## config.mk

```make
export PLATFORM = ihp-sg13g2
export DESIGN_NAME = mode_counter
export DESIGN_NICKNAME = d
export VERILOG_FILES = /design/src/rtl/counter_pkg.sv /design/src/rtl/mode_counter.sv
export SDC_FILE = /design/constraint.sdc
export NUM_CORES = 1
export LEC_CHECK = 0
export BUFFER_PORTS_ARGS = -buffer_cell sg13g2_buf_4
export CORE_AREA = 18 18 81 84
export CTS_CLUSTER_DIAMETER = 150
export DETAILED_ROUTE_END_ITERATION = 8
export DIE_AREA = 0 0 99 102
export PLACE_DENSITY_LB_ADDON = 0.25
export SYNTH_ARGS = -nofsm -noshare
export SYNTH_HDL_FRONTEND = slang
export SYNTH_SLANG_ARGS = --single-unit
```

## constraint.sdc

```tcl
create_clock -name clk -period 1.2 [get_ports clk]
set_input_delay 0 -clock clk [delete_from_list [all_inputs] [get_ports clk]]
set_output_delay 0 -clock clk [all_outputs]
set_load 0.02 [all_outputs]
```

## src/rtl/counter_pkg.sv

```systemverilog
// Shared types for the mode-selectable counter.
// Mode encoding and direction constants.
package counter_pkg;

  typedef enum logic [1:0] {
    MODE_UP,
    MODE_DOWN,
    MODE_BOUNCE,
    MODE_HOLD
  } mode_e;

  localparam logic DIR_UP   = 1'b0;
  localparam logic DIR_DOWN = 1'b1;

endpackage

```

## src/rtl/mode_counter.sv

```systemverilog
// Mode-selectable counter: up/down/bounce/hold, modulo MAX_VAL, wrap or saturate.
// Ports: clk, rst (sync active-low), en, mod, load, load_val -> count, dir, tc, wrap.
module mode_counter
  import counter_pkg::*;
#(
  parameter int WIDTH    = 4,
  parameter int MAX_VAL  = 2**WIDTH-1,
  parameter bit SATURATE = 1'b0
) (
  input  logic             clk,
  input  logic             rst,
  input  logic             en,
  input  logic [1:0]       mod,
  input  logic             load,
  input  logic [WIDTH-1:0] load_val,
  output logic [WIDTH-1:0] count,
  output logic             dir,
  output logic             tc,
  output logic             wrap
);

  localparam logic [WIDTH-1:0] MAXV = WIDTH'(MAX_VAL);
  localparam logic [WIDTH-1:0] ZERO = '0;
  localparam logic [WIDTH-1:0] ONE  = WIDTH'(1);

  logic [WIDTH-1:0] count_n;
  logic             dir_n;
  logic             tc_n;
  logic             wrap_n;

  always_comb begin
    count_n = count;
    dir_n   = dir;
    tc_n    = 1'b0;
    wrap_n  = 1'b0;
    if (load) begin
      count_n = (load_val > MAXV) ? MAXV : load_val;
    end else if (en) begin
      unique case (mode_e'(mod))
        MODE_UP: begin
          dir_n = DIR_UP;
          if (count < MAXV) begin
            count_n = count + ONE;
            tc_n    = (count_n == MAXV);
          end else if (!SATURATE) begin
            count_n = ZERO;
            wrap_n  = 1'b1;
          end
        end
        MODE_DOWN: begin
          dir_n = DIR_DOWN;
          if (count > ZERO) begin
            count_n = count - ONE;
            tc_n    = (count_n == ZERO);
          end else if (!SATURATE) begin
            count_n = MAXV;
            wrap_n  = 1'b1;
          end
        end
        MODE_BOUNCE: begin
          if (dir == DIR_UP) begin
            if (count < MAXV) begin
              count_n = count + ONE;
            end else begin
              dir_n   = DIR_DOWN;
              count_n = MAXV - ONE;
            end
          end else begin
            if (count > ZERO) begin
              count_n = count - ONE;
            end else begin
              dir_n   = DIR_UP;
              count_n = ONE;
            end
          end
          // Reaching either end is terminal while bouncing.
          tc_n = (count_n == ZERO) || (count_n == MAXV);
        end
        MODE_HOLD: begin
        end
      endcase
    end
  end

  always_ff @(posedge clk) begin
    if (!rst) begin
      count <= '0;
      dir   <= DIR_UP;
      tc    <= 1'b0;
      wrap  <= 1'b0;
    end else begin
      count <= count_n;
      dir   <= dir_n;
      tc    <= tc_n;
      wrap  <= wrap_n;
    end
  end

endmodule

```

Word-level counts from Yosys, hierarchy flattened
Index checks and enable logic that the tools add are counted.
{ "word_totals": {"regBits": 7, "wordCells": 45} }
{ "classes": {"addsub": 2, "order_cmp": 2, "n_eq_ne": 4, "mux": 20, "bitwise_logic": 3, "n_reduce_logical": 10} }
{ "ops": {"columns": ["op", "count"], "rows": [
  ["4-bit two-way mux", 10],
  ["4-bit case mux with 3 select lines", 1],
  ["4-bit == test, second input constant", 2],
  ["4-bit logical NOT", 2],
  ["1-bit two-way mux", 6],
  ["1-bit case mux with 3 select lines", 2],
  ["4-bit by 1-bit adder with 4-bit output, second input constant", 1],
  ["4-bit by 1-bit greater-than comparator with 1-bit output, second input constant", 1],
  ["4-bit < comparator, second input constant", 1],
  ["4-bit nonzero test", 1],
  ["4-bit by 1-bit subtractor with 4-bit output, second input constant", 1],
  ["1-bit NOT", 3],
  ["3-bit AND reduction", 1],
  ["3-bit nonzero test", 1],
  ["3-bit OR reduction", 1],
  ["2-bit by 1-bit == test with 1-bit output, second input constant", 1],
  ["2-bit == test, second input constant", 1],
  ["2-bit logical NOT", 1],
  ["1-bit case mux with 2 select lines", 1],
  ["2-bit AND reduction", 1],
  ["2-bit nonzero test", 1],
  ["1-bit logical OR", 1]
]} }

Longest topological paths before layout
Gate-level depths: netlist of the first run.
{ "depth": {"word_depth": 9, "ltp_mapped": 6, "depth_no_buf": 5} }

Worst setup path after synthesis of the first run
OpenSTA, ideal clock, no wires.
{ "synth_path": {"path_type": "register to register", "from": "register count[2]", "to": "register count[2]", "setup_time_ps": 125, "arrival_time_ps": 876, "setup_slack_ps": 199, "stages_incl_launch_ff": 7, "n_path_buf": 1, "period_less_slack_ps": 1001, "path_cell_list": "dfrbpq_1 -> buf_8 -> inv_1 -> nor4_1 -> nor4_2 -> a221oi_1 -> nor4_2"} }
{ "synth_between": {"elab_chain_len": 9, "word_cells_on_any_way": 15, "cone_classes": "add/sub: 2; order compare: 2; mux: 11"} }
{ "synth_lines": {"columns": ["item", "line", "rtl"], "rows": [
  ["start: declaration", "mode_counter.sv:16", "output logic [WIDTH-1:0] count,"],
  ["start signal: assignment", "mode_counter.sv:92", "count <= count_n;"],
  ["4-bit by 1-bit adder with 4-bit output (tied with other cells)", "mode_counter.sv:43, mode_counter.sv:63", null],
  ["4-bit two-way mux, on equally long branches", "mode_counter.sv:62, mode_counter.sv:69", null],
  ["4-bit two-way mux", "mode_counter.sv:61", "if (dir == DIR_UP) begin"],
  ["4-bit two-way mux", "mode_counter.sv:39", "unique case (mode_e'(mod))"],
  ["4-bit two-way mux", "mode_counter.sv:38", "end else if (en) begin"],
  ["4-bit two-way mux", "mode_counter.sv:36", "if (load) begin"],
  ["4-bit case mux with 3 select lines (*)", "mode_counter.sv:39", null],
  ["4-bit two-way mux (*)", "mode_counter.sv:38", null],
  ["4-bit two-way mux (*)", "mode_counter.sv:36", null]
]} }
Every way passes the cells marked *; elsewhere a longest branch is shown, timed or not. The select of a mux whose other input is x is not followed.
A chain may end at the register's enable or synchronous reset.

Final worst setup path of the first run
{ "layout_path": {"from": "register count[1]", "to": "register count[3]"} }
The elaborated chain is that of the path after synthesis.

==> results of run 1 <==
## layout make-up
cell class	count	share of cell area
multi-input cells	79	0.510
flip-flops and latches	7	0.217
repair buffers	25	0.191
tie cells	7	0.0322
inverters	8	0.0287
clock buffers	3	0.0172
clock inverters	1	0.00345
## how the worst max path moves through the flow
stage,cells after the start,start,endpoint
detailed placement,6,count[2],count[3]
floorplan,6,count[2],count[2]
CTS,6,count[2],count[3]
finish,6,count[1],count[3]
global route,6,count[2],count[3]
global placement,6,count[1],count[3]
## cell usage after synthesis, types with 4 or more instances
| master | instances |
|---|---|
| a21oi_1 | 16 |
| buf_8 | 4 |
| dfrbpq_1 | 7 |
| nor2_1 | 4 |
| nor2b_1 | 6 |
| o21ai_1 | 7 |
| nor3_1 | 9 |
| nand2_1 | 7 |
| inv_1 | 7 |
## layout by cell type, fill, tap and decap left out, types with 4 or more instances in the layout
master    count
buf_4        16
o21ai_1       7
buf_1         7
a21oi_1      16
nor2_1        4
nand2_1       7
tiehi         7
inv_1         8
buf_2         5
dfrbpq_1      7
nor3_1        9
nor2b_1       6
## metrics by stage
stage	utilization	std cells	hold slack, ns
6_report	0.394	130	0.0216
3_3_place_gp	0.386	126	0.189
4_1_cts	0.394	130	0.0206
5_1_grt	0.394	130	0.0273
3_5_place_dp	0.386	126	0.181
2_1_floorplan	-	108	0.0938
## state kept, by name, indices dropped and copies added (netlist names)
signal and cells:
tc 1, wrap 1, dir 1, count 4
## routing by layer
metal / track usage / up-vias / wire length (µm)
Metal2: 0.0950 / 349 / 1380
Metal1: - / 410 / -
Metal5: 0 / - / 0
Metal4: 0 / 0 / 60
Metal3: 0.0650 / 19 / 1240
## power by group through the flow
stage	Clock (W)	Sequential, W	Combinational, W
floorplan	0	0.000347	0.000116
global placement	0	0.000345	0.000162
finish	0.000109	0.000341	0.000161
detailed placement	0	0.000345	0.000159
CTS	0.000111	0.000341	0.000160
global route	0.000124	0.000342	0.000176
## cell families after synthesis
logic type / synth area share
other: 0.00542
xor gates and xnor gates: 0.0325
buffers and inverters: 0.137
DFF: 0.256
AOI/OAI and AO/OA: 0.192
and+or+nand+nor: 0.363
muxes: 0.0136
## tightest hold or removal path, cell delays in order
cell and delay, ns:
buf_4 0.06, nand2_1 0.04, a21oi_1 0.03
==> results by group, run 1 <==
Run status
  • Status: finished, final reports clean

STA
  • RSZ-0062 raised after global routing: no
  • Fmax: 940 MHz
  • Max-slew violations: 0
  • Final setup violation count: 0
  • Relative slew slack: 0.908
  • Fin Clk Skew: 0.00736 ns
  • Max-fanout violation count: 0
  • Worst-margin pin slew: 0.231 ns
  • Final Hold Fails: 0
  • Fin worst setup slack: 0.136 ns
  • Post-route clock period utilization: 0.887
  • Post-layout min period: 1.06 ns
  • Setup TNS: 0 ns

Placement
  • Final GP Congestion: 0.479
  • DP Area: 0.00155 mm²
  • Placement Setup Slack: 0.171 ns
  • Count of buffers from port buffering: 16
  • DP HPWL: 2240 µm

Floorplan
  • Tapcell Cnt: 0
  • Die ar.: 0.0101 mm²
  • Initial Utilization: 0.334
  • Top Ports: 17
  • Chip Width: 99 µm
  • Core area: 0.00401 mm²
  • FP Rows: 17
  • Chip height: 102 µm

Clock tree
  • TritonCTS buffer count: 3
  • CTS root buffer: buf_2
  • CTS H-tree lvls: 1
  • CTS tree: built
  • Post-cts sizing count: 0
  • Max Root-Sink Buffers: 2
  • Worst-skew pair later-pin latency: 0.15 ns
  • Post-CTS Setup Bufs: 0
  • Clock sinks: 7
  • Hold-fix buffers at CTS: 0
  • Clk slew on worst S/H paths: 0.05 ns

Worst setup path
  • Setup crit start kind: register
  • R2R depth: 6
  • Slowest cell on crit path: dfrbpq_1
  • Worst EP required: 1.23 ns
  • Reg-to-reg slack, setup: 0.14 ns
  • CP Capture Type: register
  • CP Cell Sequence: buf_2 -> nand3b_1 -> nor2_2 -> or3_1 -> nand4_1 -> a21oi_1
  • CP Data Arrival Time: 1.09 ns
  • Max stage delay on crit path: 0.26 ns
  • Family with the most delay on the worst path: simple AND/OR/NAND/NOR gates
  • Critical path class: reg2reg
  • CP bufs+invs: 1
  • Critical Path Fanout Max: 8
  • R2r startpoint: count[1]
  • Reg-to-Reg End: count[3]

Yosys
  • Main synth FF type: dfrbpq_1
  • Top cell type's share of synthesized area: 0.256
  • Syn Area/Cell: 13.1 µm²
  • Register area share after synthesis: 0.256
  • Syn. warnings: 1
  • Post-synth top area cell: dfrbpq_1
  • Number of distinct library cells after synthesis: 29
  • Register bit total from synthesis: 7
  • Mapped Area: 0.00134 mm²
  • Post-synthesis instance total: 102
  • Synth top area cells: dfrbpq_1 (26%), a21oi_1 (11%), buf_8 (7.0%)

Min path
  • Hold path endpoint: tc
  • Hold path startpoint: rst
  • Type of the most critical hold path: in2reg
  • Cell depth of the worst hold path: 3

Route
  • DRT iter0 DRCs: 110
  • Post-DRT Antenna Nets: 0
  • Via/cell ratio: 5.98
  • Mean routed wirelength per cell: 20.6 µm
  • Vias: 778
  • DRT Pass-1 Iters: 4
  • Final WL: 2680 µm
  • DRC Markers: 0

Global routing
  • Vias in the first global route: 741
  • Tot GR Track Use: 0.0393
  • Largest net degree at the start of global routing: 9
  • First-pass GRT wire length: 4470 µm
  • Antenna violations before repair: 0
  • Grt ovf: 0

Power and ir drop
  • Power Total: 0.000610 W
  • Leak: 158 nW
  • Worst vdd ir: 4.36 mV
  • NetSw: 0.000154 W
  • Pwr dens: 387 mW/mm²
  • Clock power frac: 0.178
  • Sw Share: 0.253
  • Flop pwr share: 0.558
  • Comb pwr share: 0.264
  • Int Power: 0.000456 W

Layout
  • Reg area: 343 µm²
  • # diodes: 0
  • Layout cell share with drive strength beyond 1: 0.223
  • Multi-input gate area: 806 µm²
  • Layout area overhead: 17.9%
  • Design Area, Final: 0.00158 mm²
  • Fillers: 268
  • Nets: 141

Flow run
  • Max Cap Viol: 0
No activity file was read; power rests on OpenSTA's default activity.
==> run 2, diff against run 1 <==
--- a/config.mk
+++ b/config.mk
@@ -8,9 +8,11 @@
 export BUFFER_PORTS_ARGS = -buffer_cell sg13g2_buf_4
 export CORE_AREA = 18 18 81 84
 export CTS_CLUSTER_DIAMETER = 150
+export CTS_CLUSTER_SIZE = 6
 export DETAILED_ROUTE_END_ITERATION = 8
 export DIE_AREA = 0 0 99 102
 export PLACE_DENSITY_LB_ADDON = 0.25
+export SETUP_SLACK_MARGIN = 0.15
 export SYNTH_ARGS = -nofsm -noshare
 export SYNTH_HDL_FRONTEND = slang
 export SYNTH_SLANG_ARGS = --single-unit
==> results by group, run 2 (same netlist as run 1, synthesis figures left out) <==
Global routing
  • First-pass GRT wire length: 4510 µm
  • Vias in the first global route: 740
  • Tot GR Track Use: 0.0398
  • Grt ovf: 0
  • Largest net degree at the start of global routing: 9
  • Antenna violations before repair: 0

Layout
  • # diodes: 0
  • Max reg flops: 4
  • Commonest non-fill, non-tap cells in the layout: buf_4 (17), a21oi_1 (16), buf_1 (11)
  • Layout area overhead: 24.9%
  • Nets: 148
  • Commonest non-fill, non-tap cell in the layout: buf_4
  • Layout cell share with drive strength beyond 1: 0.270
  • Most flops, register: count
  • Fin cells: 137

Clock tree
  • Worst-skew pair later-pin latency: 0.16 ns
  • CTS tree: built
  • Max Root-Sink Buffers: 2
  • CTS H-tree lvls: 1
  • CTS root buffer: buf_2
  • Clock sinks: 7
  • Clk slew on worst S/H paths: 0.05 ns
  • TritonCTS buffer count: 3

Worst setup path
  • Family with the most delay on the worst path: simple AND/OR/NAND/NOR gates
  • Crit path to: count[2]
  • CP Data Arrival Time: 1.00 ns
  • Setup crit start kind: register
  • Max stage delay on crit path: 0.22 ns
  • Reg-to-reg slack, setup: 0.22 ns
  • Critical path class: reg2reg
  • Worst EP required: 1.22 ns
  • Origin of the worst setup path: count[0]
  • CP bufs+invs: 1
  • CP Capture Type: register
  • Critical Path Fanout Max: 8
  • R2R depth: 6
  • Critical path depth: 6
  • Most used cell, CP: nor4_2
  • R2r startpoint: count[0]
  • Slowest cell on crit path: dfrbpq_2
  • CP Cell Sequence: buf_2 -> nor2_2 -> nor2b_1 -> nor4_2 -> a221oi_1 -> nor4_2
  • Reg-to-Reg End: count[2]

Route
  • WL Metal3: 1240 µm
  • DRC Markers: 0
  • Vias: 789
  • Via/cell ratio: 5.76
  • DRT Pass-1 Iters: 4
  • Mean routed wirelength per cell: 20.8 µm
  • Post-DRT Antenna Nets: 0
  • Routed wire length on Metal4: 43 µm
  • Final WL: 2850 µm
  • DRT iter0 DRCs: 68
  • Wl on Metal2: 1560 µm

Floorplan
  • Chip Width: 99 µm
  • Die ar.: 0.0101 mm²
  • Top Ports: 17
  • FP Rows: 17
  • Tapcell Cnt: 0
  • Core area: 0.00401 mm²
  • Initial Utilization: 0.334
  • Chip height: 102 µm

STA
  • Worst-margin pin slew: 0.232 ns
  • Post-layout min period: 0.979 ns
  • Final setup violation count: 0
  • Fmax: 1020 MHz
  • Final Hold Fails: 0
  • Fin Clk Skew: 0.00819 ns
  • Relative slew slack: 0.907
  • Fin worst setup slack: 0.221 ns
  • Post-route clock period utilization: 0.816
  • Max-fanout violation count: 0
  • Max-slew violations: 0
  • Setup TNS: 0 ns
  • RSZ-0062 raised after global routing: yes

Power and ir drop
  • Int Power: 0.000471 W
  • Comb pwr share: 0.285
  • Leak: 152 nW
  • Flop pwr share: 0.542
  • NetSw: 0.000161 W
  • Pwr dens: 378 mW/mm²
  • Worst vdd ir: 2.31 mV
  • Sw Share: 0.255
  • Clock power frac: 0.173

Min path
  • Type of the most critical hold path: in2reg

Placement
  • Placed cells: 126
  • DP HPWL: 2240 µm
  • Final GP Congestion: 0.479
  • Placement Setup Slack: 0.171 ns
  • Count of buffers from port buffering: 16

Flow run
  • Max Cap Viol: 0

Run status
  • Status: finished, final reports clean
-- run 2: worst min-delay path by stage --
stage / to / slack, ns / cells past startpoint / start
after global placement: tc / 0.19 / 3 / rst
final: tc / 0.02 / 3 / rst
after global routing: count[1] / 0.02 / 3 / rst
after CTS: tc / 0.02 / 3 / rst
after detailed placement: tc / 0.18 / 3 / rst
after floorplan: tc / 0.09 / 2 / rst
-- run 2: final cells by class --
type,count,area (µm²)
Fill cell,272,2340
Multi-Input combinational cell,79,816
Timing Repair Buffer,32,377
Sequential cell,7,350
Tie cell,7,50.8
Inverter,8,45.4
Clock buffer,3,27.2
Clock inverter,1,5.44
-- run 2: per-layer routing --
metal / track usage / vias up / share of wire
Metal5: 0 / - / 0
Metal4: 0 / 0 / 0.015
Metal2: 0.0973 / 351 / 0.55
Metal1: - / 421 / -
Metal3: 0.0650 / 17 / 0.44
-- run 2: metrics by stage --
stage,cell area [µm²],power [W],hold slack (ns),utilization
4_1_cts,1590,0.000614,0.0206,0.395
5_1_grt,1670,0.000664,0.0241,0.417
3_5_place_dp,1550,0.000504,0.181,0.386
6_report,1670,0.000632,0.0208,0.417
2_1_floorplan,1380,0.000463,0.0938,-
3_3_place_gp,1550,0.000507,0.189,0.386
-- run 2: what timing repair did --
| item | 4_1_cts | 5_1_grt |
|---|---|---|
| pin swaps | 0 | 3 |
| hold endpoints to repair | 0 | 0 |
| hold buffers | 0 | 0 |
| setup endpoints to repair | 1 | 6 |
| setup buffers | 0 | 7 |
| resized for setup | 2 | 8 |
-- run 2: power groups by stage --
stage                     clock (W)  sequential [W]  combinational, W
after detailed placement          0        0.000345          0.000159
after floorplan                   0        0.000347          0.000116
final                      0.000110        0.000343          0.000180
after global placement            0        0.000345          0.000162
after CTS                  0.000111        0.000342          0.000161
after global routing       0.000126        0.000343          0.000195
-- run 2: worst register-to-register path: stages (launching register included) --
cell	delay, ns
dfrbpq_2	0.22
buf_2	0.11
nor2_2	0.09
nor2b_1	0.06
nor4_2	0.12
a221oi_1	0.12
nor4_2	0.13
